This design was run with a modified .lib file in place of the original IHP SG13G2 PDK's. Gate delays, capacitances and power were changed (see the excerpt below), so these are not the results of the original IHP SG13G2. The PDK's .lef, .gds and wire RC files are unchanged.

**config.mk**
```make
export PLATFORM = ihp-sg13g2
export DESIGN_NAME = hazard_ctrl_unit
export DESIGN_NICKNAME = d
export VERILOG_FILES = /design/src/rtl/hazard_pkg.sv /design/src/rtl/muldiv_busy_tracker.sv /design/src/rtl/hazard_ctrl_unit.sv
export SDC_FILE = /design/constraint.sdc
export NUM_CORES = 1
export LEC_CHECK = 0
export CORE_ASPECT_RATIO = 1.1
export CORE_MARGIN = 20
export CORE_UTILIZATION = 68
export DETAILED_ROUTE_END_ITERATION = 10
export DONT_BUFFER_PORTS = 1
export LIB_FILES = /design/modified/sg13g2_stdcell_typ_1p20V_25C.lib
export PLACE_DENSITY = 0.95
export SLEW_MARGIN = 20
export SYNTH_ARGS = -nofsm -noshare
export SYNTH_HDL_FRONTEND = slang
export SYNTH_SLANG_ARGS = --single-unit
```
**constraint.sdc**
```tcl
create_clock -name clk -period 2.6 [get_ports clk]
set_input_delay 0.39 -clock clk [delete_from_list [all_inputs] [get_ports clk]]
set_output_delay 0.39 -clock clk [all_outputs]
set_load 0.02 [all_outputs]
```
**src/rtl/hazard_pkg.sv**
```systemverilog
// hazard_pkg: shared types and constants for the hazard control unit
package hazard_pkg;
   typedef enum logic {IDLE, BUSY} md_state_t;
   localparam logic [4:0] REG_ZERO = 5'd0;
endpackage

```
**src/rtl/muldiv_busy_tracker.sv**
```systemverilog
// muldiv_busy_tracker: tracks HI/LO occupancy after a mult/div launches from EX
module muldiv_busy_tracker
   import hazard_pkg::*;
#(
   parameter int MD_LATENCY = 8
) (
   input  logic clk,
   input  logic reset,
   input  logic Ex_MulDiv,
   output logic md_busy
);
   localparam int CW = $clog2(MD_LATENCY + 1);
   md_state_t state;
   logic [CW-1:0] md_cnt;
   // A launch seen while already busy is ignored: no reload, stay BUSY
   always_ff @(posedge clk) begin
      if (reset) begin
         state  <= IDLE;
         md_cnt <= '0;
      end else if (state == IDLE) begin
         if (Ex_MulDiv) begin
            state  <= BUSY;
            md_cnt <= CW'(MD_LATENCY - 1);
         end
      end else if (md_cnt == CW'(1)) begin
         state  <= IDLE;
         md_cnt <= '0;
      end else begin
         md_cnt <= md_cnt - CW'(1);
      end
   end
   assign md_busy = state == BUSY;
endmodule

```
**src/rtl/hazard_ctrl_unit.sv**
```systemverilog
// hazard_ctrl_unit: load-use, HI/LO and branch-squash pipeline control with perf counters
module hazard_ctrl_unit
   import hazard_pkg::*;
#(
   parameter int MD_LATENCY = 8,
   parameter int CNT_W      = 32
) (
   input  logic             clk,
   input  logic             reset,
   input  logic [4:0]       ID_rs,
   input  logic [4:0]       ID_rt,
   input  logic             ID_UsesRs,
   input  logic             ID_UsesRt,
   input  logic             ID_UsesHiLo,
   input  logic             ID_MulDiv,
   input  logic             Ex_MemRead,
   input  logic [4:0]       Ex_rt,
   input  logic             Ex_MulDiv,
   input  logic             Ex_BranchTaken,
   output logic             PC_hold,
   output logic             IFID_hold,
   output logic             IFID_flush,
   output logic             stall,
   output logic             flushB,
   output logic             md_busy,
   output logic [CNT_W-1:0] stall_cnt,
   output logic [CNT_W-1:0] flush_cnt
);
   logic busy_q, lu, hl;
   muldiv_busy_tracker #(.MD_LATENCY(MD_LATENCY)) u_md (
      .clk      (clk),
      .reset    (reset),
      .Ex_MulDiv(Ex_MulDiv),
      .md_busy  (busy_q)
   );
   assign lu = Ex_MemRead && Ex_rt != REG_ZERO &&
               ((ID_UsesRs && ID_rs == Ex_rt) || (ID_UsesRt && ID_rt == Ex_rt));
   assign hl = (busy_q || Ex_MulDiv) && (ID_UsesHiLo || ID_MulDiv);
   // A squashed ID instruction need not be stalled, so the branch wins
   assign stall      = !reset && (lu || hl) && !Ex_BranchTaken;
   assign flushB     = !reset && Ex_BranchTaken;
   assign IFID_flush = flushB;
   assign PC_hold    = stall;
   assign IFID_hold  = stall;
   assign md_busy    = !reset && busy_q;
   always_ff @(posedge clk) begin
      if (reset) begin
         stall_cnt <= '0;
         flush_cnt <= '0;
      end else begin
         if (stall && !(&stall_cnt)) stall_cnt <= stall_cnt + CNT_W'(1);
         if (flushB && !(&flush_cnt)) flush_cnt <= flush_cnt + CNT_W'(1);
      end
   end
endmodule

```
**ihp-sg13g2_excerpts/config.mk**
```make
# Excerpt of ihp-sg13g2/config.mk
# A value set with ?= is a default, which the design's own settings replace.
export DONT_USE_CELLS += \
sg13g2_lgcp_1 \
sg13g2_sighold \
sg13g2_slgcp_1 \
sg13g2_dfrbp_2
export CORE_MARGIN ?= 17.5
export PLACE_DENSITY ?= 0.65
export MIN_ROUTING_LAYER    ?= Metal2
export MAX_ROUTING_LAYER    ?= Metal5
```
**ihp-sg13g2_excerpts/tech.lef**
```lef
# Excerpt of ihp-sg13g2/lef/sg13g2_tech.lef
LAYER Metal1
  TYPE ROUTING ;
  DIRECTION HORIZONTAL ;
  PITCH 0.42 ;
  WIDTH 0.16 ;
END Metal1
LAYER Metal2
  TYPE ROUTING ;
  DIRECTION VERTICAL ;
  PITCH 0.48 ;
  WIDTH 0.20 ;
END Metal2
LAYER Metal3
  TYPE ROUTING ;
  DIRECTION HORIZONTAL ;
  PITCH 0.42 ;
  WIDTH 0.20 ;
END Metal3
LAYER Metal4
  TYPE ROUTING ;
  DIRECTION VERTICAL ;
  PITCH 0.48 ;
  WIDTH 0.20 ;
END Metal4
LAYER Metal5
  TYPE ROUTING ;
  DIRECTION HORIZONTAL ;
  PITCH 0.42 ;
  WIDTH 0.20 ;
END Metal5
# Excerpt of ihp-sg13g2/lef/sg13g2_stdcell.lef
SITE CoreSite
  CLASS CORE ;
  SIZE 0.48 BY 3.78 ;
END CoreSite
```
**ihp-sg13g2_excerpts/setRC.tcl**
```tcl
# Excerpt of ihp-sg13g2/setRC.tcl
# kohm/um and pF/um, for estimates until the routed wires are extracted.
set_layer_rc -layer Metal2 -resistance 2.53519E-03 -capacitance 1.69121E-04
set_layer_rc -layer Metal3 -resistance 1.54329E-03 -capacitance 1.82832E-04
set_layer_rc -layer Metal4 -resistance 6.31424E-04 -capacitance 1.66454E-04
set_layer_rc -layer Metal5 -resistance 6.84051E-04 -capacitance 8.57431E-05
set_wire_rc -signal -resistance 2.07259E-03 -capacitance 1.73072E-04
set_wire_rc -clock -resistance 2.48603E-03 -capacitance 1.44812E-04
```
**ihp-sg13g2_excerpts/modified/cells.lib**
```liberty
/* Modified .lib (not the original IHP SG13G2 values) */
/* An excerpt, not the whole library; the values are the modified ones that the flow read. It holds,
   for a selection of cell families, the type with the most instances after synthesis (run 1). It
   also covers part of the worst setup path after synthesis (run 1). Delay tables are given for some
   arcs of that path, cut to the rows and columns near its slews and loads. Of an arc's conditions,
   only those that set its delay on the path are kept. The other tables are samples, cut to their
   first index points. Other cells, attributes and tables are omitted. */
/* /design/modified/sg13g2_stdcell_typ_1p20V_25C.lib (modified) */
library (sg13g2_stdcell_typ_1p20V_25C) {
  delay_model : table_lookup;
  capacitive_load_unit (1,pf);
  leakage_power_unit : "1pW";
  time_unit : "1ns";
  voltage_unit : "1V";
  nom_voltage : 1.2;
  power_lut_template (POWER_7x7ds1) {
    variable_1 : input_transition_time;
    variable_2 : total_output_net_capacitance;
  }
  lu_table_template (TIMING_DELAY_7x7ds1) {
    variable_1 : input_net_transition;
    variable_2 : total_output_net_capacitance;
  }
  power_lut_template (passive_POWER_7x1ds1) {
    variable_1 : input_transition_time;
  }
  cell (sg13g2_a21oi_1) {
    area : 9.072;
    cell_leakage_power : 96.1607;
    pin (Y) {
      direction : "output";
      function : "!((A1*A2)+B1)";
      max_capacitance : 0.3;
    }
    pin (A1) {
      direction : "input";
      capacitance : 0.0036167;
    }
    pin (A2) {
      direction : "input";
      capacitance : 0.00365939;
    }
    pin (B1) {
      direction : "input";
      capacitance : 0.00345395;
    }
  }
  cell (sg13g2_a221oi_1) {
    area : 14.5152;
    pin (Y) {
      direction : "output";
      function : "!((A1*A2)+(B1*B2)+C1)";
      max_capacitance : 0.3;
      timing () {
        related_pin : "A1";
        timing_sense : negative_unate;
        timing_type : combinational;
        when : "(A2 * !B1 * !B2 * !C1)";
        cell_fall (TIMING_DELAY_7x7ds1) {
          index_1 ("0.0966, 0.174, 0.3294");
          index_2 ("0.001, 0.0234, 0.039");
          values ( \
            "0.10754, 0.238033, 0.318853", \
            "0.137414, 0.285386, 0.369276", \
            "0.181196, 0.362263, 0.458186" \
          );
        }
      }
    }
    pin (A1) {
      direction : "input";
      capacitance : 0.00355986;
    }
    pin (A2) {
      direction : "input";
      capacitance : 0.00360296;
    }
    pin (B1) {
      direction : "input";
      capacitance : 0.00350944;
    }
    pin (B2) {
      direction : "input";
      capacitance : 0.00362471;
    }
    pin (C1) {
      direction : "input";
      capacitance : 0.00342708;
    }
  }
  cell (sg13g2_and2_1) {
    area : 9.072;
    cell_leakage_power : 115.592;
    pin (X) {
      direction : "output";
      function : "(A*B)";
      max_capacitance : 0.3;
      timing () {
        related_pin : "A";
        timing_sense : positive_unate;
        timing_type : combinational;
        cell_rise (TIMING_DELAY_7x7ds1) {
          index_1 ("0.0186, 0.0966, 0.174");
          index_2 ("0.001, 0.0234, 0.039");
          values ( \
            "0.0649715, 0.13238, 0.175209", \
            "0.0965175, 0.16488, 0.207635", \
            "0.117219, 0.186391, 0.229367" \
          );
        }
      }
    }
    pin (A) {
      direction : "input";
      capacitance : 0.00325448;
    }
    pin (B) {
      direction : "input";
      capacitance : 0.00324623;
    }
  }
  cell (sg13g2_buf_1) {
    area : 7.2576;
    cell_leakage_power : 57.3648;
    pin (X) {
      direction : "output";
      function : "A";
      max_capacitance : 0.3;
      timing () {
        related_pin : "A";
        timing_sense : positive_unate;
        timing_type : combinational;
        cell_rise (TIMING_DELAY_7x7ds1) {
          index_1 ("0.174, 0.3294, 0.6408");
          index_2 ("0.001, 0.0234");
          values ( \
            "0.139076, 0.228844", \
            "0.178097, 0.271623", \
            "0.230555, 0.333671" \
          );
        }
      }
    }
    pin (A) {
      direction : "input";
      capacitance : 0.00323665;
    }
  }
  cell (sg13g2_dfrbpq_1) {
    area : 48.9888;
    cell_leakage_power : 214.417;
    pin (Q) {
      direction : "output";
      function : "IQ";
      max_capacitance : 0.3;
      timing () {
        related_pin : "CLK";
        timing_sense : non_unate;
        timing_type : rising_edge;
        cell_rise (TIMING_DELAY_7x7ds1) {
          index_1 ("0.0186, 0.0966, 0.174");
          index_2 ("0.001, 0.0234");
          values ( \
            "0.178196, 0.252574", \
            "0.221027, 0.29606", \
            "0.250289, 0.325185" \
          );
        }
      }
    }
    pin (CLK) {
      direction : "input";
      capacitance : 0.00301895;
      internal_power () {
        rise_power (passive_POWER_7x1ds1) {
          index_1 ("0.0186, 0.0966");
          values ( \
            "0.00872697, 0.0084218" \
          );
        }
      }
    }
    pin (D) {
      direction : "input";
      capacitance : 0.00154739;
    }
    pin (RESET_B) {
      direction : "input";
      capacitance : 0.00554446;
    }
    ff (IQ,IQN) {
      clear : "RESET_B'";
      clocked_on : "CLK";
      next_state : "D";
    }
  }
  cell (sg13g2_inv_1) {
    area : 5.4432;
    cell_leakage_power : 31.5016;
    pin (Y) {
      direction : "output";
      function : "!(A)";
      max_capacitance : 0.3;
      timing () {
        related_pin : "A";
        timing_sense : negative_unate;
        timing_type : combinational;
        cell_rise (TIMING_DELAY_7x7ds1) {
          index_1 ("0.0186, 0.0966, 0.174");
          index_2 ("0.001, 0.0234");
          values ( \
            "0.0238551, 0.0984804", \
            "0.0462067, 0.14776", \
            "0.0573728, 0.186795" \
          );
        }
      }
    }
    pin (A) {
      direction : "input";
      capacitance : 0.00332624;
    }
  }
  cell (sg13g2_mux2_1) {
    area : 18.144;
    cell_leakage_power : 108.389;
    pin (X) {
      direction : "output";
      function : "(!S*A0)+(S*A1)";
      max_capacitance : 0.3;
      timing () {
        related_pin : "A0";
        timing_sense : positive_unate;
        timing_type : combinational;
        cell_rise (TIMING_DELAY_7x7ds1) {
          index_1 ("0.0186, 0.0966, 0.174");
          index_2 ("0.001, 0.0234");
          values ( \
            "0.0793178, 0.150218", \
            "0.114972, 0.186207", \
            "0.139235, 0.211366" \
          );
        }
      }
    }
    pin (A0) {
      direction : "input";
      capacitance : 0.00289177;
    }
    pin (A1) {
      direction : "input";
      capacitance : 0.00299999;
    }
    pin (S) {
      direction : "input";
      capacitance : 0.00525232;
    }
  }
  cell (sg13g2_nand2_1) {
    area : 7.2576;
    cell_leakage_power : 43.0602;
    pin (Y) {
      direction : "output";
      function : "!(A*B)";
      max_capacitance : 0.3;
      timing () {
        related_pin : "A";
        timing_sense : negative_unate;
        timing_type : combinational;
        cell_rise (TIMING_DELAY_7x7ds1) {
          index_1 ("0.0186, 0.0966, 0.174");
          index_2 ("0.001, 0.0234, 0.039");
          values ( \
            "0.0256713, 0.0981521, 0.147008", \
            "0.0493873, 0.14635, 0.196949", \
            "0.0612226, 0.184538, 0.24118" \
          );
        }
      }
    }
    pin (A) {
      direction : "input";
      capacitance : 0.00285707;
    }
    pin (B) {
      direction : "input";
      capacitance : 0.00294834;
    }
  }
  cell (sg13g2_nor2_1) {
    area : 7.2576;
    cell_leakage_power : 33.1694;
    pin (Y) {
      direction : "output";
      function : "!(A+B)";
      max_capacitance : 0.3;
      internal_power () {
        related_pin : "B";
        rise_power (POWER_7x7ds1) {
          index_1 ("0.0186, 0.0966, 0.174");
          index_2 ("0.001, 0.0234");
          values ( \
            "0.00201821, 0.00239569", \
            "0.00194284, 0.00216684", \
            "0.00208206, 0.00214686" \
          );
        }
      }
    }
    pin (A) {
      direction : "input";
      capacitance : 0.00410492;
    }
    pin (B) {
      direction : "input";
      capacitance : 0.00394073;
    }
  }
  cell (sg13g2_nor4_1) {
    area : 10.8864;
    pin (Y) {
      direction : "output";
      function : "!(A+B+C+D)";
      max_capacitance : 0.3;
      timing () {
        related_pin : "A";
        timing_sense : negative_unate;
        timing_type : combinational;
        cell_rise (TIMING_DELAY_7x7ds1) {
          index_1 ("0.0186, 0.0966");
          index_2 ("0.001, 0.0234");
          values ( \
            "0.0996482, 0.329038", \
            "0.121398, 0.351459" \
          );
        }
      }
    }
    pin (A) {
      direction : "input";
      capacitance : 0.00403211;
    }
    pin (B) {
      direction : "input";
      capacitance : 0.00405405;
    }
    pin (C) {
      direction : "input";
      capacitance : 0.00401265;
    }
    pin (D) {
      direction : "input";
      capacitance : 0.003824;
    }
  }
  cell (sg13g2_o21ai_1) {
    area : 9.072;
    cell_leakage_power : 67.1192;
    pin (Y) {
      direction : "output";
      function : "!((A1+A2)*B1)";
      max_capacitance : 0.3;
      timing () {
        related_pin : "A1";
        timing_sense : negative_unate;
        timing_type : combinational;
        cell_rise (TIMING_DELAY_7x7ds1) {
          index_1 ("0.0186, 0.0966, 0.174");
          index_2 ("0.001, 0.0234");
          values ( \
            "0.0895676, 0.29966", \
            "0.127767, 0.343083", \
            "0.152605, 0.380245" \
          );
        }
      }
    }
    pin (A1) {
      direction : "input";
      capacitance : 0.00337155;
    }
    pin (A2) {
      direction : "input";
      capacitance : 0.0033406;
    }
    pin (B1) {
      direction : "input";
      capacitance : 0.00320963;
    }
  }
  cell (sg13g2_or2_1) {
    area : 9.072;
    pin (X) {
      direction : "output";
      function : "(A+B)";
      max_capacitance : 0.3;
      timing () {
        related_pin : "B";
        timing_sense : positive_unate;
        timing_type : combinational;
        cell_fall (TIMING_DELAY_7x7ds1) {
          index_1 ("0.0186, 0.0966");
          index_2 ("0.001, 0.0234");
          values ( \
            "0.0954781, 0.167382", \
            "0.130954, 0.203819" \
          );
        }
      }
    }
    pin (A) {
      direction : "input";
      capacitance : 0.00313531;
    }
    pin (B) {
      direction : "input";
      capacitance : 0.00291734;
    }
  }
  cell (sg13g2_or3_1) {
    area : 12.7008;
    cell_leakage_power : 96.3192;
    pin (X) {
      direction : "output";
      function : "(A+B+C)";
      max_capacitance : 0.3;
    }
    pin (A) {
      direction : "input";
      capacitance : 0.00329467;
    }
    pin (B) {
      direction : "input";
      capacitance : 0.00321009;
    }
    pin (C) {
      direction : "input";
      capacitance : 0.00305191;
    }
  }
  cell (sg13g2_tiehi) {
    area : 7.2576;
    cell_leakage_power : 37.1623;
    pin (L_HI) {
      direction : "output";
      function : "1";
    }
  }
  cell (sg13g2_xnor2_1) {
    area : 14.5152;
    cell_leakage_power : 142.18;
    pin (Y) {
      direction : "output";
      function : "!(A^B)";
      max_capacitance : 0.3;
      internal_power () {
        related_pin : "B";
        rise_power (POWER_7x7ds1) {
          index_1 ("0.0186, 0.0966, 0.174");
          index_2 ("0.001, 0.0234, 0.039");
          values ( \
            "0.00660237, 0.00657493, 0.00642514", \
            "0.0063225, 0.00645335, 0.00642155", \
            "0.00632713, 0.00646492, 0.00641928" \
          );
        }
      }
    }
    pin (A) {
      direction : "input";
      capacitance : 0.00612775;
    }
    pin (B) {
      direction : "input";
      capacitance : 0.00554626;
    }
  }
  cell (sg13g2_xor2_1) {
    area : 14.5152;
    pin (X) {
      direction : "output";
      function : "(A^B)";
      max_capacitance : 0.3;
      timing () {
        related_pin : "A";
        timing_sense : positive_unate;
        timing_type : combinational;
        when : "!B";
        cell_fall (TIMING_DELAY_7x7ds1) {
          index_1 ("0.0186, 0.0966");
          index_2 ("0.001, 0.0234");
          values ( \
            "0.0736318, 0.12532", \
            "0.0979289, 0.150468" \
          );
        }
      }
    }
    pin (A) {
      direction : "input";
      capacitance : 0.00626234;
    }
    pin (B) {
      direction : "input";
      capacitance : 0.00559781;
    }
  }
}
```
Results with the modified .lib:
Word-level counts from Yosys, hierarchy flattened
Index checks and enable logic that the tools add are counted.
{"block": "totals", "inputBits": 24, "word_cells": 39, "out_inout_bits": 70, "reg_bits": 69}
{"block": "op_classes", "n_reduce_logical": 23, "eq_ne": 3, "addsub": 3, "mux": 6}
{"operator": "32-bit by 1-bit adder with 32-bit output, second input constant", "n": 2}
{"operator": "32-bit AND reduction", "n": 2}
{"operator": "4-bit 2-to-1 mux", "n": 3}
{"operator": "1-bit logical AND", "n": 11}
{"operator": "5-bit == test", "n": 2}
{"operator": "5-bit nonzero test", "n": 1}
{"operator": "4-bit by 1-bit == test with 1-bit output, second input constant", "n": 1}
{"operator": "1-bit logical NOT", "n": 4}
{"operator": "1-bit logical OR", "n": 4}
{"operator": "4-bit by 1-bit subtractor with 4-bit output, second input constant", "n": 1}
{"operator": "1-bit 2-to-1 mux", "n": 3}
{"operator": "2-bit nonzero test", "n": 1}

Depth between registers and ports, before layout
Gate-level depths: netlist (run 1).
{"block": "logic_depth", "ltp_word": 8, "mapped_depth": 10, "ltp_nobuf": 6}

Cells and area by module
Synthesis (run 1) repeated with hierarchy kept, for this count alone.
{"block": "hier_totals", "hier_cells": 449, "hier_area_um2": 7268.4}
{"module": "hazard_ctrl_unit", "seq_area_each_um2": 3135.3, "cells_each": 420, "n_inst": 1, "area_each_um2": 6798.5}
{"module": "muldiv_busy_tracker", "seq_area_each_um2": 244.9, "cells_each": 29, "n_inst": 1, "area_each_um2": 469.9}

Worst setup path before layout (run 1)
Ideal clock, no wire load.
{"block": "synth_timing", "path_type": "input-to-output", "start": "in ID_rt[1]", "end": "out PC_hold", "t_required_ns": 2.210, "stages": 8, "t_arrival_ns": 1.550, "slack_ns": 0.660, "n_path_buf": 3, "cell_sequence": "xor2_1 nor4_1 a221oi_1 buf_4 or2_1 buf_2 nor2_1 buf_1"}
{"block": "synth_between", "elab_chain_len": 7}
{"element": "start: declaration", "line_no": "hazard_ctrl_unit.sv:11", "source": "input logic [4:0] ID_rt,"}
{"element": "5-bit == test", "line_no": "hazard_ctrl_unit.sv:37", "source": "((ID_UsesRs && ID_rs == Ex_rt) || (ID_UsesRt && ID_rt == Ex_rt));"}
{"element": "1-bit logical AND", "line_no": "hazard_ctrl_unit.sv:37"}
{"element": "1-bit logical OR", "line_no": "hazard_ctrl_unit.sv:37"}
{"element": "1-bit logical AND", "line_no": "hazard_ctrl_unit.sv:36", "source": "assign lu = Ex_MemRead && Ex_rt != REG_ZERO &&"}
{"element": "1-bit logical OR", "line_no": "hazard_ctrl_unit.sv:40", "source": "assign stall = !reset && (lu || hl) && !Ex_BranchTaken;"}
{"element": "1-bit logical AND (2 in series)", "line_no": "hazard_ctrl_unit.sv:40"}
{"element": "end: declaration", "line_no": "hazard_ctrl_unit.sv:20", "source": "output logic PC_hold,"}
No other way between the ends.

Worst setup path after layout (run 1)
{"block": "layout_timing", "start": "reg u_md.state (netlist: u_md.md_busy)", "end": "out PC_hold"}
{"block": "layout_between", "elab_chain_len": 5}
{"element": "start: declaration", "line_no": "muldiv_busy_tracker.sv:13", "source": "md_state_t state;"}
{"element": "start signal: assignment", "line_no": "muldiv_busy_tracker.sv:18", "source": "state <= IDLE;"}
{"element": "start signal: assignment", "line_no": "muldiv_busy_tracker.sv:22", "source": "state <= BUSY;"}
{"element": "start signal: assignment", "line_no": "muldiv_busy_tracker.sv:26", "source": "state <= IDLE;"}
{"element": "1-bit logical OR", "line_no": "hazard_ctrl_unit.sv:38", "source": "assign hl = (busy_q || Ex_MulDiv) && (ID_UsesHiLo || ID_MulDiv);"}
{"element": "1-bit logical AND", "line_no": "hazard_ctrl_unit.sv:38"}
{"element": "1-bit logical OR", "line_no": "hazard_ctrl_unit.sv:40"}
{"element": "1-bit logical AND (2 in series)", "line_no": "hazard_ctrl_unit.sv:40"}
No other way between the ends.

Cells and area after synthesis (run 1), for the excerpt's cell types
{"lib_cell": "dfrbpq_1", "n": 69, "total_area_um2": 3380.2}
{"lib_cell": "nor2_1", "n": 59, "total_area_um2": 428.2}
{"lib_cell": "a21oi_1", "n": 30, "total_area_um2": 272.2}
{"lib_cell": "nand2_1", "n": 26, "total_area_um2": 188.7}
{"lib_cell": "xnor2_1", "n": 22, "total_area_um2": 319.3}
{"lib_cell": "o21ai_1", "n": 22, "total_area_um2": 199.6}
{"lib_cell": "inv_1", "n": 21, "total_area_um2": 114.3}
{"lib_cell": "xor2_1", "n": 16, "total_area_um2": 232.2}
{"lib_cell": "nor4_1", "n": 16, "total_area_um2": 174.2}
{"lib_cell": "buf_1", "n": 16, "total_area_um2": 116.1}
{"lib_cell": "or3_1", "n": 14, "total_area_um2": 177.8}
{"lib_cell": "and2_1", "n": 11, "total_area_um2": 99.8}
{"lib_cell": "mux2_1", "n": 7, "total_area_um2": 127.0}
{"lib_cell": "or2_1", "n": 5, "total_area_um2": 45.4}
{"lib_cell": "a221oi_1", "n": 3, "total_area_um2": 43.5}
{"lib_cell": "tiehi", "n": 1, "total_area_um2": 7.3}
{"lib_cell": "other types (17)", "n": 123, "total_area_um2": 1471.5}
{"lib_cell": "total", "n": 461, "total_area_um2": 7397.3}

Cell delays on the worst setup path before layout (run 1)
Ideal clock, no wire load.
{"block": "synth_path_start", "path_type": "input-to-output", "input_arrival_ns": 0.3900}
{"lib_cell": "xor2_1", "pins": "A->X", "edges": "fall->fall", "input_transition_ns": 0.0000, "load_pF": 0.0041, "cell_delay_ns": 0.0749, "out_arrival_ns": 0.4649}
{"lib_cell": "nor4_1", "pins": "A->Y", "edges": "fall->rise", "input_transition_ns": 0.0359, "load_pF": 0.0035, "cell_delay_ns": 0.1304, "out_arrival_ns": 0.5953}
{"lib_cell": "a221oi_1", "pins": "A1->Y", "edges": "rise->fall", "input_transition_ns": 0.1058, "load_pF": 0.0051, "cell_delay_ns": 0.1352, "out_arrival_ns": 0.7305}
{"lib_cell": "buf_4", "pins": "A->X", "edges": "fall->fall", "input_transition_ns": 0.1102, "load_pF": 0.0258, "cell_delay_ns": 0.1631, "out_arrival_ns": 0.8935}
{"lib_cell": "or2_1", "pins": "B->X", "edges": "fall->fall", "input_transition_ns": 0.0499, "load_pF": 0.0037, "cell_delay_ns": 0.1184, "out_arrival_ns": 1.0119}
{"lib_cell": "buf_2", "pins": "A->X", "edges": "fall->fall", "input_transition_ns": 0.0338, "load_pF": 0.0249, "cell_delay_ns": 0.1346, "out_arrival_ns": 1.1465}
{"lib_cell": "nor2_1", "pins": "B->Y", "edges": "fall->rise", "input_transition_ns": 0.0679, "load_pF": 0.0266, "cell_delay_ns": 0.1793, "out_arrival_ns": 1.3258}
{"lib_cell": "buf_1", "pins": "A->X", "edges": "rise->rise", "input_transition_ns": 0.2066, "load_pF": 0.0200, "cell_delay_ns": 0.2241, "out_arrival_ns": 1.5498}
{"block": "synth_capture", "t_arrival_ns": 1.5498, "t_required_ns": 2.2100, "slack_ns": 0.6602}

Results with the modified .lib:
==> results of run 1 <==
==> per-stage QoR <==
stage               total power [mW]  utilization
floorplan                      1.259            -
global placement               1.234       0.7233
detailed placement             1.237       0.7233
CTS                            2.169       0.7715
global route                   2.240       0.7852
finish                         2.169       0.7852
==> metal layers <==
| layer | track usage | up-vias |
|---|---|---|
| Metal5 | 0 | - |
| Metal3 | 0.1256 | 163 |
| Metal2 | 0.2769 | 1684 |
| Metal4 | 0 | 2 |
| Metal1 | - | 1771 |
==> final cells by class <==
class | instances | area share
clock buffers | 28 | 0.05741
inverters | 21 | 0.01391
multi-input cells | 339 | 0.4253
flip-flops and latches | 69 | 0.4113
tie cells | 69 | 0.06094
repair buffers | 29 | 0.03113
==> critical path, stage by stage, from the launching register on <==
cell and delay (ns):
dfrbpq_1 0.22, nor2_1 0.16, nor2_1 0.09, a221oi_1 0.46
or2_1 0.34, nor2_1 0.23
==> power groups by stage <==
stage                     Combinational, mW  Sequential [mW]  Clock, mW
after CTS                            0.0834             1.15      0.937
after global routing                  0.109             1.15      0.982
after global placement               0.0672             1.17          0
after detailed placement             0.0698             1.17          0
after floorplan                      0.0936             1.17          0
final                                0.0977             1.15      0.922
==> state kept, by name, indices dropped and copies added (netlist names) <==
register and cells:
u_md.md_cnt 4, u_md.md_busy 1, stall_cnt 32, flush_cnt 32
==> cell usage in the layout (no fill, tap or decap), types with 5 or more instances in the layout <==
master         synthesis  routed
or3_1                 14      14
a21oi_1               30      30
xor2_1                16      16
or2_1                  5       5
and4_1                 8       8
xnor2_1               22      22
tiehi                  1      69
nand3b_1               7       7
nand4_1               24      24
inv_1                 21      21
nor2_1                59      59
nand2_1               26      26
and3_1                 7       7
dfrbpq_1              69      69
nor2b_1                9       9
nor3_1                25      25
buf_8                  3      16
mux2_1                 7       7
and2_1                11      11
o21ai_1               22      22
buf_1                 16      35
dlygate4sd3_1          0       5
nor4_1                16      16
nand3_1               17      17
==> cell families (layout without fill, tap and decap cells) <==
kind of cell / Yosys count / in the layout / synth area share
flops: 69 / 69 / 0.4570
simple gates: 239 / 239 / 0.3110
xor+xnor: 38 / 38 / 0.07456
other cells: 1 / 69 / 0.0009811
buf+inv: 52 / 78 / 0.06966
compound gates: 55 / 55 / 0.06966
mux: 7 / 7 / 0.01717
==> what timing repair did <==
item,in CTS,in global routing
setup endpoints to repair,0,3
hold buffers,2,3
setup buffers,0,2
endpoints found under the hold margin,61,7
==> final timing paths <==
path | endpoint | cells after the start | slack [ns] | from
max | PC_hold | 5 | 0.16 | u_md.md_busy
min | flush_cnt[1] | 3 | 0.04 | Ex_BranchTaken
max reg2reg | stall_cnt[21] | 7 | 0.40 | stall_cnt[0]
min reg2reg | u_md.md_cnt[2] | 2 | 0.39 | u_md.md_cnt[2]
==> reports/qor.yml, run 1 <==
run_status:
  outcome: "complete, but fails checks"
  violations: "max-fanout violations"
floorplanning:
  die_y_um: 149.4
  die_area_um2: 20830
  ios: 94
  initial_core_util: 0.7068
  tap_cells: 0
  core_um2: 10470
  die-width_um: 139.4
  rows: 28
synth:
  synth_ff_type: "dfrbpq_1"
  synth_cells: 461
  yosysUniqueCellTypes: 33
  syn_area_per_cell_um2: 16.05
  yosys_warnings: 1
  yosysTopAreaCellShare: 0.4570
  netlist_area_um2: 7397
  synth.largest_area_cell: "dfrbpq_1"
  yosysSeqAreaShare: 0.4570
  synth_seq_cells: 69
  synth_common_cells: "dfrbpq_1 (69), nor2_1 (59), a21oi_1 (30), nand2_1 (26), nor3_1 (25)"
  synth_area_leaders: "dfrbpq_1 (46%), nor2_1 (5.8%), xnor2_1 (4.3%), a21oi_1 (3.7%), nand4_1 (3.5%)"
  synth_most_common_cell: "dfrbpq_1"
pwr:
  clkPwrFrac: 0.425
  comb_power_share: 0.045
  power_frac_seq: 0.530
  power.internal_mw: 1.744
  ir_drop_v: 0.004016
  p_per_area_nw_per_um2: 263.9
  power.switching_uw: 424.3
  p_leak_nw: 109.0
  switching_share: 0.1957
cells_and_area:
  antenna_cells: 0
  nFillCells: 411
  final_cell_area_um2: 8217
  ff_latch_area_um2: 3380
  multi_input_area_um2: 3495
  drive_gt1_frac: 0.04324
  layoutNonFillerInstCount: 555
  final_nets: 570
  area_growth_pct: 11.09
critical_path:
  cp-end-kind: "primary output"
  arrival_ns: 2.05
  crit_fanout: 7
  crit_type: "reg -> out"
  startpoint_type: "flip-flop"
  required_ns: 2.21
detailed_routing:
  wl_metal4_um: 668
  drt-total-wl_um: 14860
  top_layer_used: "Metal5"
  vias: 3620
  drcViolationCount: 0
  wl_per_cell_um: 26.77
  via_per_inst: 6.523
  ant_nets: 0
  metal3_length_um: 5834
  dr.pass1.iters: 5
  wl_metal2_um: 8350
  drt_iter0_drc: 279
global_routing:
  first_global_vias: 3243
  grt_max_degree: 62
  grt-ovfl-total: 0
  grt_usage: 0.09528
  grt_antenna_before_repair: 0
  grt_pass1_wl_um: 22270
hold_path:
  hp-class: "in -> reg"
timing:
  finalHoldViolations: 0
  rsz0062_at_grt: "no"
  drv_slew: 0
  fmaxAchievable_mhz: 410.0
  post-route-period-util: 0.9382
  tightest_slew_ns: 0.6924
  setup_ws_ns: 0.1607
  finClkSkew_ns: 0.005032
  slew-limit-headroom: 0.7238
  min_period_ns: 2.439
  whs_ns: 0.04027
  setup_tns_ns: 0
  drv_fanout: 2
  setup_viol: 0
cts:
  cts_tree: "built"
  htree_levels: 4
  clk_pin_slew_ns: 0.05
  clock_path_buffers: 2
  cts_made_buffers: 17
  clk_latency_ns: 0.54
  clock-sinks: 69
  clockRootBuffer: "buf_4"
  cts_resized: 0
place:
  pre_cts_slack_ns: 0.4578
  port_buffers: 0
  dp.cells: 509
  dpl-instance-area_um2: 7570
  place.gp.congestion: 0.5236
  place_hpwl_um: 10570
flow_run:
  maxCapViolations: 0
(Power assumes the default switching activity.)
==> run 2, diff against run 1 <==
--- a/config.mk
+++ b/config.mk
@@ -8,10 +8,12 @@
 export CORE_ASPECT_RATIO = 1.1
 export CORE_MARGIN = 20
 export CORE_UTILIZATION = 68
+export CTS_CLUSTER_SIZE = 6
 export DETAILED_ROUTE_END_ITERATION = 10
 export DONT_BUFFER_PORTS = 1
 export LIB_FILES = /design/modified/sg13g2_stdcell_typ_1p20V_25C.lib
 export PLACE_DENSITY = 0.95
+export RECOVER_POWER = 100
 export SLEW_MARGIN = 20
 export SYNTH_ARGS = -nofsm -noshare
 export SYNTH_HDL_FRONTEND = slang
Results with the modified .lib:
==> run 2 against run 1 <==
  * The run still ends with max-fanout violations unresolved
  * Clock skew about the same
  * First-iteration DRC count up 4.3%
  * Final cell count unchanged
  * Combinational power about the same
  * Critical endpoint is now stall_cnt[21]
  * Sequential cell count unchanged
  * Design area down 0.42%
  * Clock power about the same
  * Largest power group unchanged
  * Critical path depth up 2
  * Sequential power about the same
==> reports/qor.yml, run 2 (same netlist as run 1, synthesis figures left out) <==
critical_path:
  reg2reg_depth: 7  # unchanged
  crit_family: "simple AND/OR/NAND/NOR gates"
  arrival_ns: 2.81  # +0.76 ns
  crit_fanout: 8  # +1
  reg2reg_from: "stall_cnt[0]"
  crit_type: "reg -> reg"
  cp_num_buf_inv: 1  # +1
  required_ns: 2.99  # +0.78 ns
  crit_start: "stall_cnt[0]"
  startpoint_type: "flip-flop"
  worstReg2RegEnd: "stall_cnt[21]"
  cp-end-kind: "flip-flop"
  crit_chain: "nand4_1, nor4_1, and4_2, or3_1, buf_1, o21ai_1, a21oi_1"
  r2r_slack_ns: 0.18  # -0.22 ns
  slowest_delay_ns: 0.45  # about the same
  slowest_stage: "nor4_1"
cells_and_area:
  final_cell_mix: "dfrbpq_1 (69), tiehi (69), nor2_1 (59)"
  drive_gt1_frac: 0.03604  # -0.007207
  nFillCells: 416  # +1.2%
  multi_input_area_um2: 3460  # -0.99%
  ff_latch_area_um2: 3380  # unchanged
  final_nets: 570  # unchanged
  largestRegisters: "flush_cnt (32), stall_cnt (32), u_md.md_cnt (4)"
  area_growth_pct: 10.62
  final_cell_area_um2: 8183  # -0.42%
  antenna_cells: 0  # unchanged
detailed_routing:
  wl_metal2_um: 8402  # +0.62%
  dr.pass1.iters: 4  # -1
  wl_metal4_um: 596  # -11%
  ant_nets: 0  # unchanged
  top_layer_used: "Metal5"
  wl_per_cell_um: 26.75  # about the same
  via_per_inst: 6.483  # -0.61%
  drcViolationCount: 0  # unchanged
  drt-total-wl_um: 14850  # about the same
  metal3_length_um: 5843  # +0.15%
  vias: 3598  # -0.61%
  drt_iter0_drc: 291  # +4.3%
floorplanning:
  ios: 94  # unchanged
  die_y_um: 149.4  # unchanged
  initial_core_util: 0.7068  # unchanged
  die-width_um: 139.4  # unchanged
  die_area_um2: 20830  # unchanged
  tap_cells: 0  # unchanged
  rows: 28  # unchanged
  core_um2: 10470  # unchanged
timing:
  tightest_slew_ns: 0.6584  # -0.03409 ns
  fmaxAchievable_mhz: 412.7  # +0.67%
  min_period_ns: 2.423  # -0.01633 ns
  slew-limit-headroom: 0.7374  # +0.01360
  rsz0062_at_grt: "no"
  drv_slew: 0  # unchanged
  finClkSkew_ns: 0.004701  # -0.0003313 ns
  post-route-period-util: 0.9319  # -0.006282
  drv_fanout: 2  # unchanged
  finalHoldViolations: 0  # unchanged
  setup_viol: 0  # unchanged
  setup_tns_ns: 0  # unchanged
  setup_ws_ns: 0.1771  # +0.01633 ns
hold_path:
  worstHoldStart: "Ex_BranchTaken"
  hp-class: "in -> reg"
  whs_path_depth: 4  # +1
  min_delay_worst_endpoint: "flush_cnt[2]"
place:
  place_hpwl_um: 10570  # unchanged
  dpl-instance-area_um2: 7570  # unchanged
  place.gp.congestion: 0.5236  # unchanged
  port_buffers: 0  # unchanged
  pre_cts_slack_ns: 0.4578  # unchanged
cts:
  clk_latency_ns: 0.54  # about the same
  htree_levels: 4  # unchanged
  clk_pin_slew_ns: 0.05  # about the same
  cts_made_buffers: 17  # unchanged
  clock_path_buffers: 2  # unchanged
  clock-sinks: 69  # unchanged
  cts_tree: "built"
  cts_resized: 0  # unchanged
  clockRootBuffer: "buf_4"
global_routing:
  grt_antenna_before_repair: 0  # unchanged
  grt_usage: 0.09528  # unchanged
  grt_pass1_wl_um: 22270  # unchanged
  grt-ovfl-total: 0  # unchanged
  grt_max_degree: 62  # unchanged
  first_global_vias: 3243  # unchanged
pwr:
  p_per_area_nw_per_um2: 264.9  # +0.37%
  p_leak_nw: 109.8  # +0.78%
  finalPower_mw: 2.167  # about the same
  ir_drop_v: 0.004012  # about the same
run_status:
  violations: "max-fanout violations"
  outcome: "complete, but fails checks"
flow_run:
  maxCapViolations: 0  # unchanged
[run 2: cell count changes in the layout (fill, tap and decap cells not counted)]
cell / previous run / this run
nor4_1: 16 / 19
or3_1: 14 / 15
nor4_2: 3 / 0
or3_2: 2 / 1
[run 2: timing repair]
item	CTS	global route
setup buffers	0	2
endpoints found under the setup margin	0	3
endpoints found under the hold margin	61	7
hold buffers	2	3
[run 2: worst min-delay path, stage by stage]
cell and delay (ns):
nand3_1 0.04, nor2_1 0.04, xnor2_1 0.06, nor2_1 0.02
[run 2: metrics by stage]
step | utilization | hold WS, ns | instances
global placement | 0.7233 | 0.3493 | 509
CTS | 0.7715 | 0.004038 | 539
global route | 0.7819 | 0.01956 | 555
detailed placement | 0.7233 | 0.3591 | 509
finish | 0.7819 | 0.04053 | 555
floorplan | - | 0.3355 | 529
[run 2: worst max path at each step]
stage / end / cells after the start
3_5_place_dp: stall_cnt[21] / 7
5_1_grt: stall_cnt[21] / 7
6_report: stall_cnt[21] / 7
4_1_cts: PC_hold / 5
2_1_floorplan: PC_hold / 8
3_3_place_gp: PC_hold / 5
[run 2: routing by layer]
metal / vias up / GRT usage
Metal2: 1686 / 0.2769
Metal3: 138 / 0.1256
Metal1: 1772 / -
Metal4: 2 / 0
Metal5: - / 0
[run 2: power by group]
| part | switching [mW] | internal [mW] |
|---|---|---|
| registers | 0.0116 | 1.14 |
| clock network | 0.342 | 0.579 |
| logic | 0.0699 | 0.0278 |
| total | 0.423 | 1.74 |
[run 2: final cells by class]
class                           instances  area share
Multi-Input combinational cell        339      0.4228
Sequential cell                        69      0.4131
Tie cell                               69     0.06120
Clock buffer                           28     0.05765
Timing Repair Buffer                   29     0.03126
Inverter                               21     0.01397
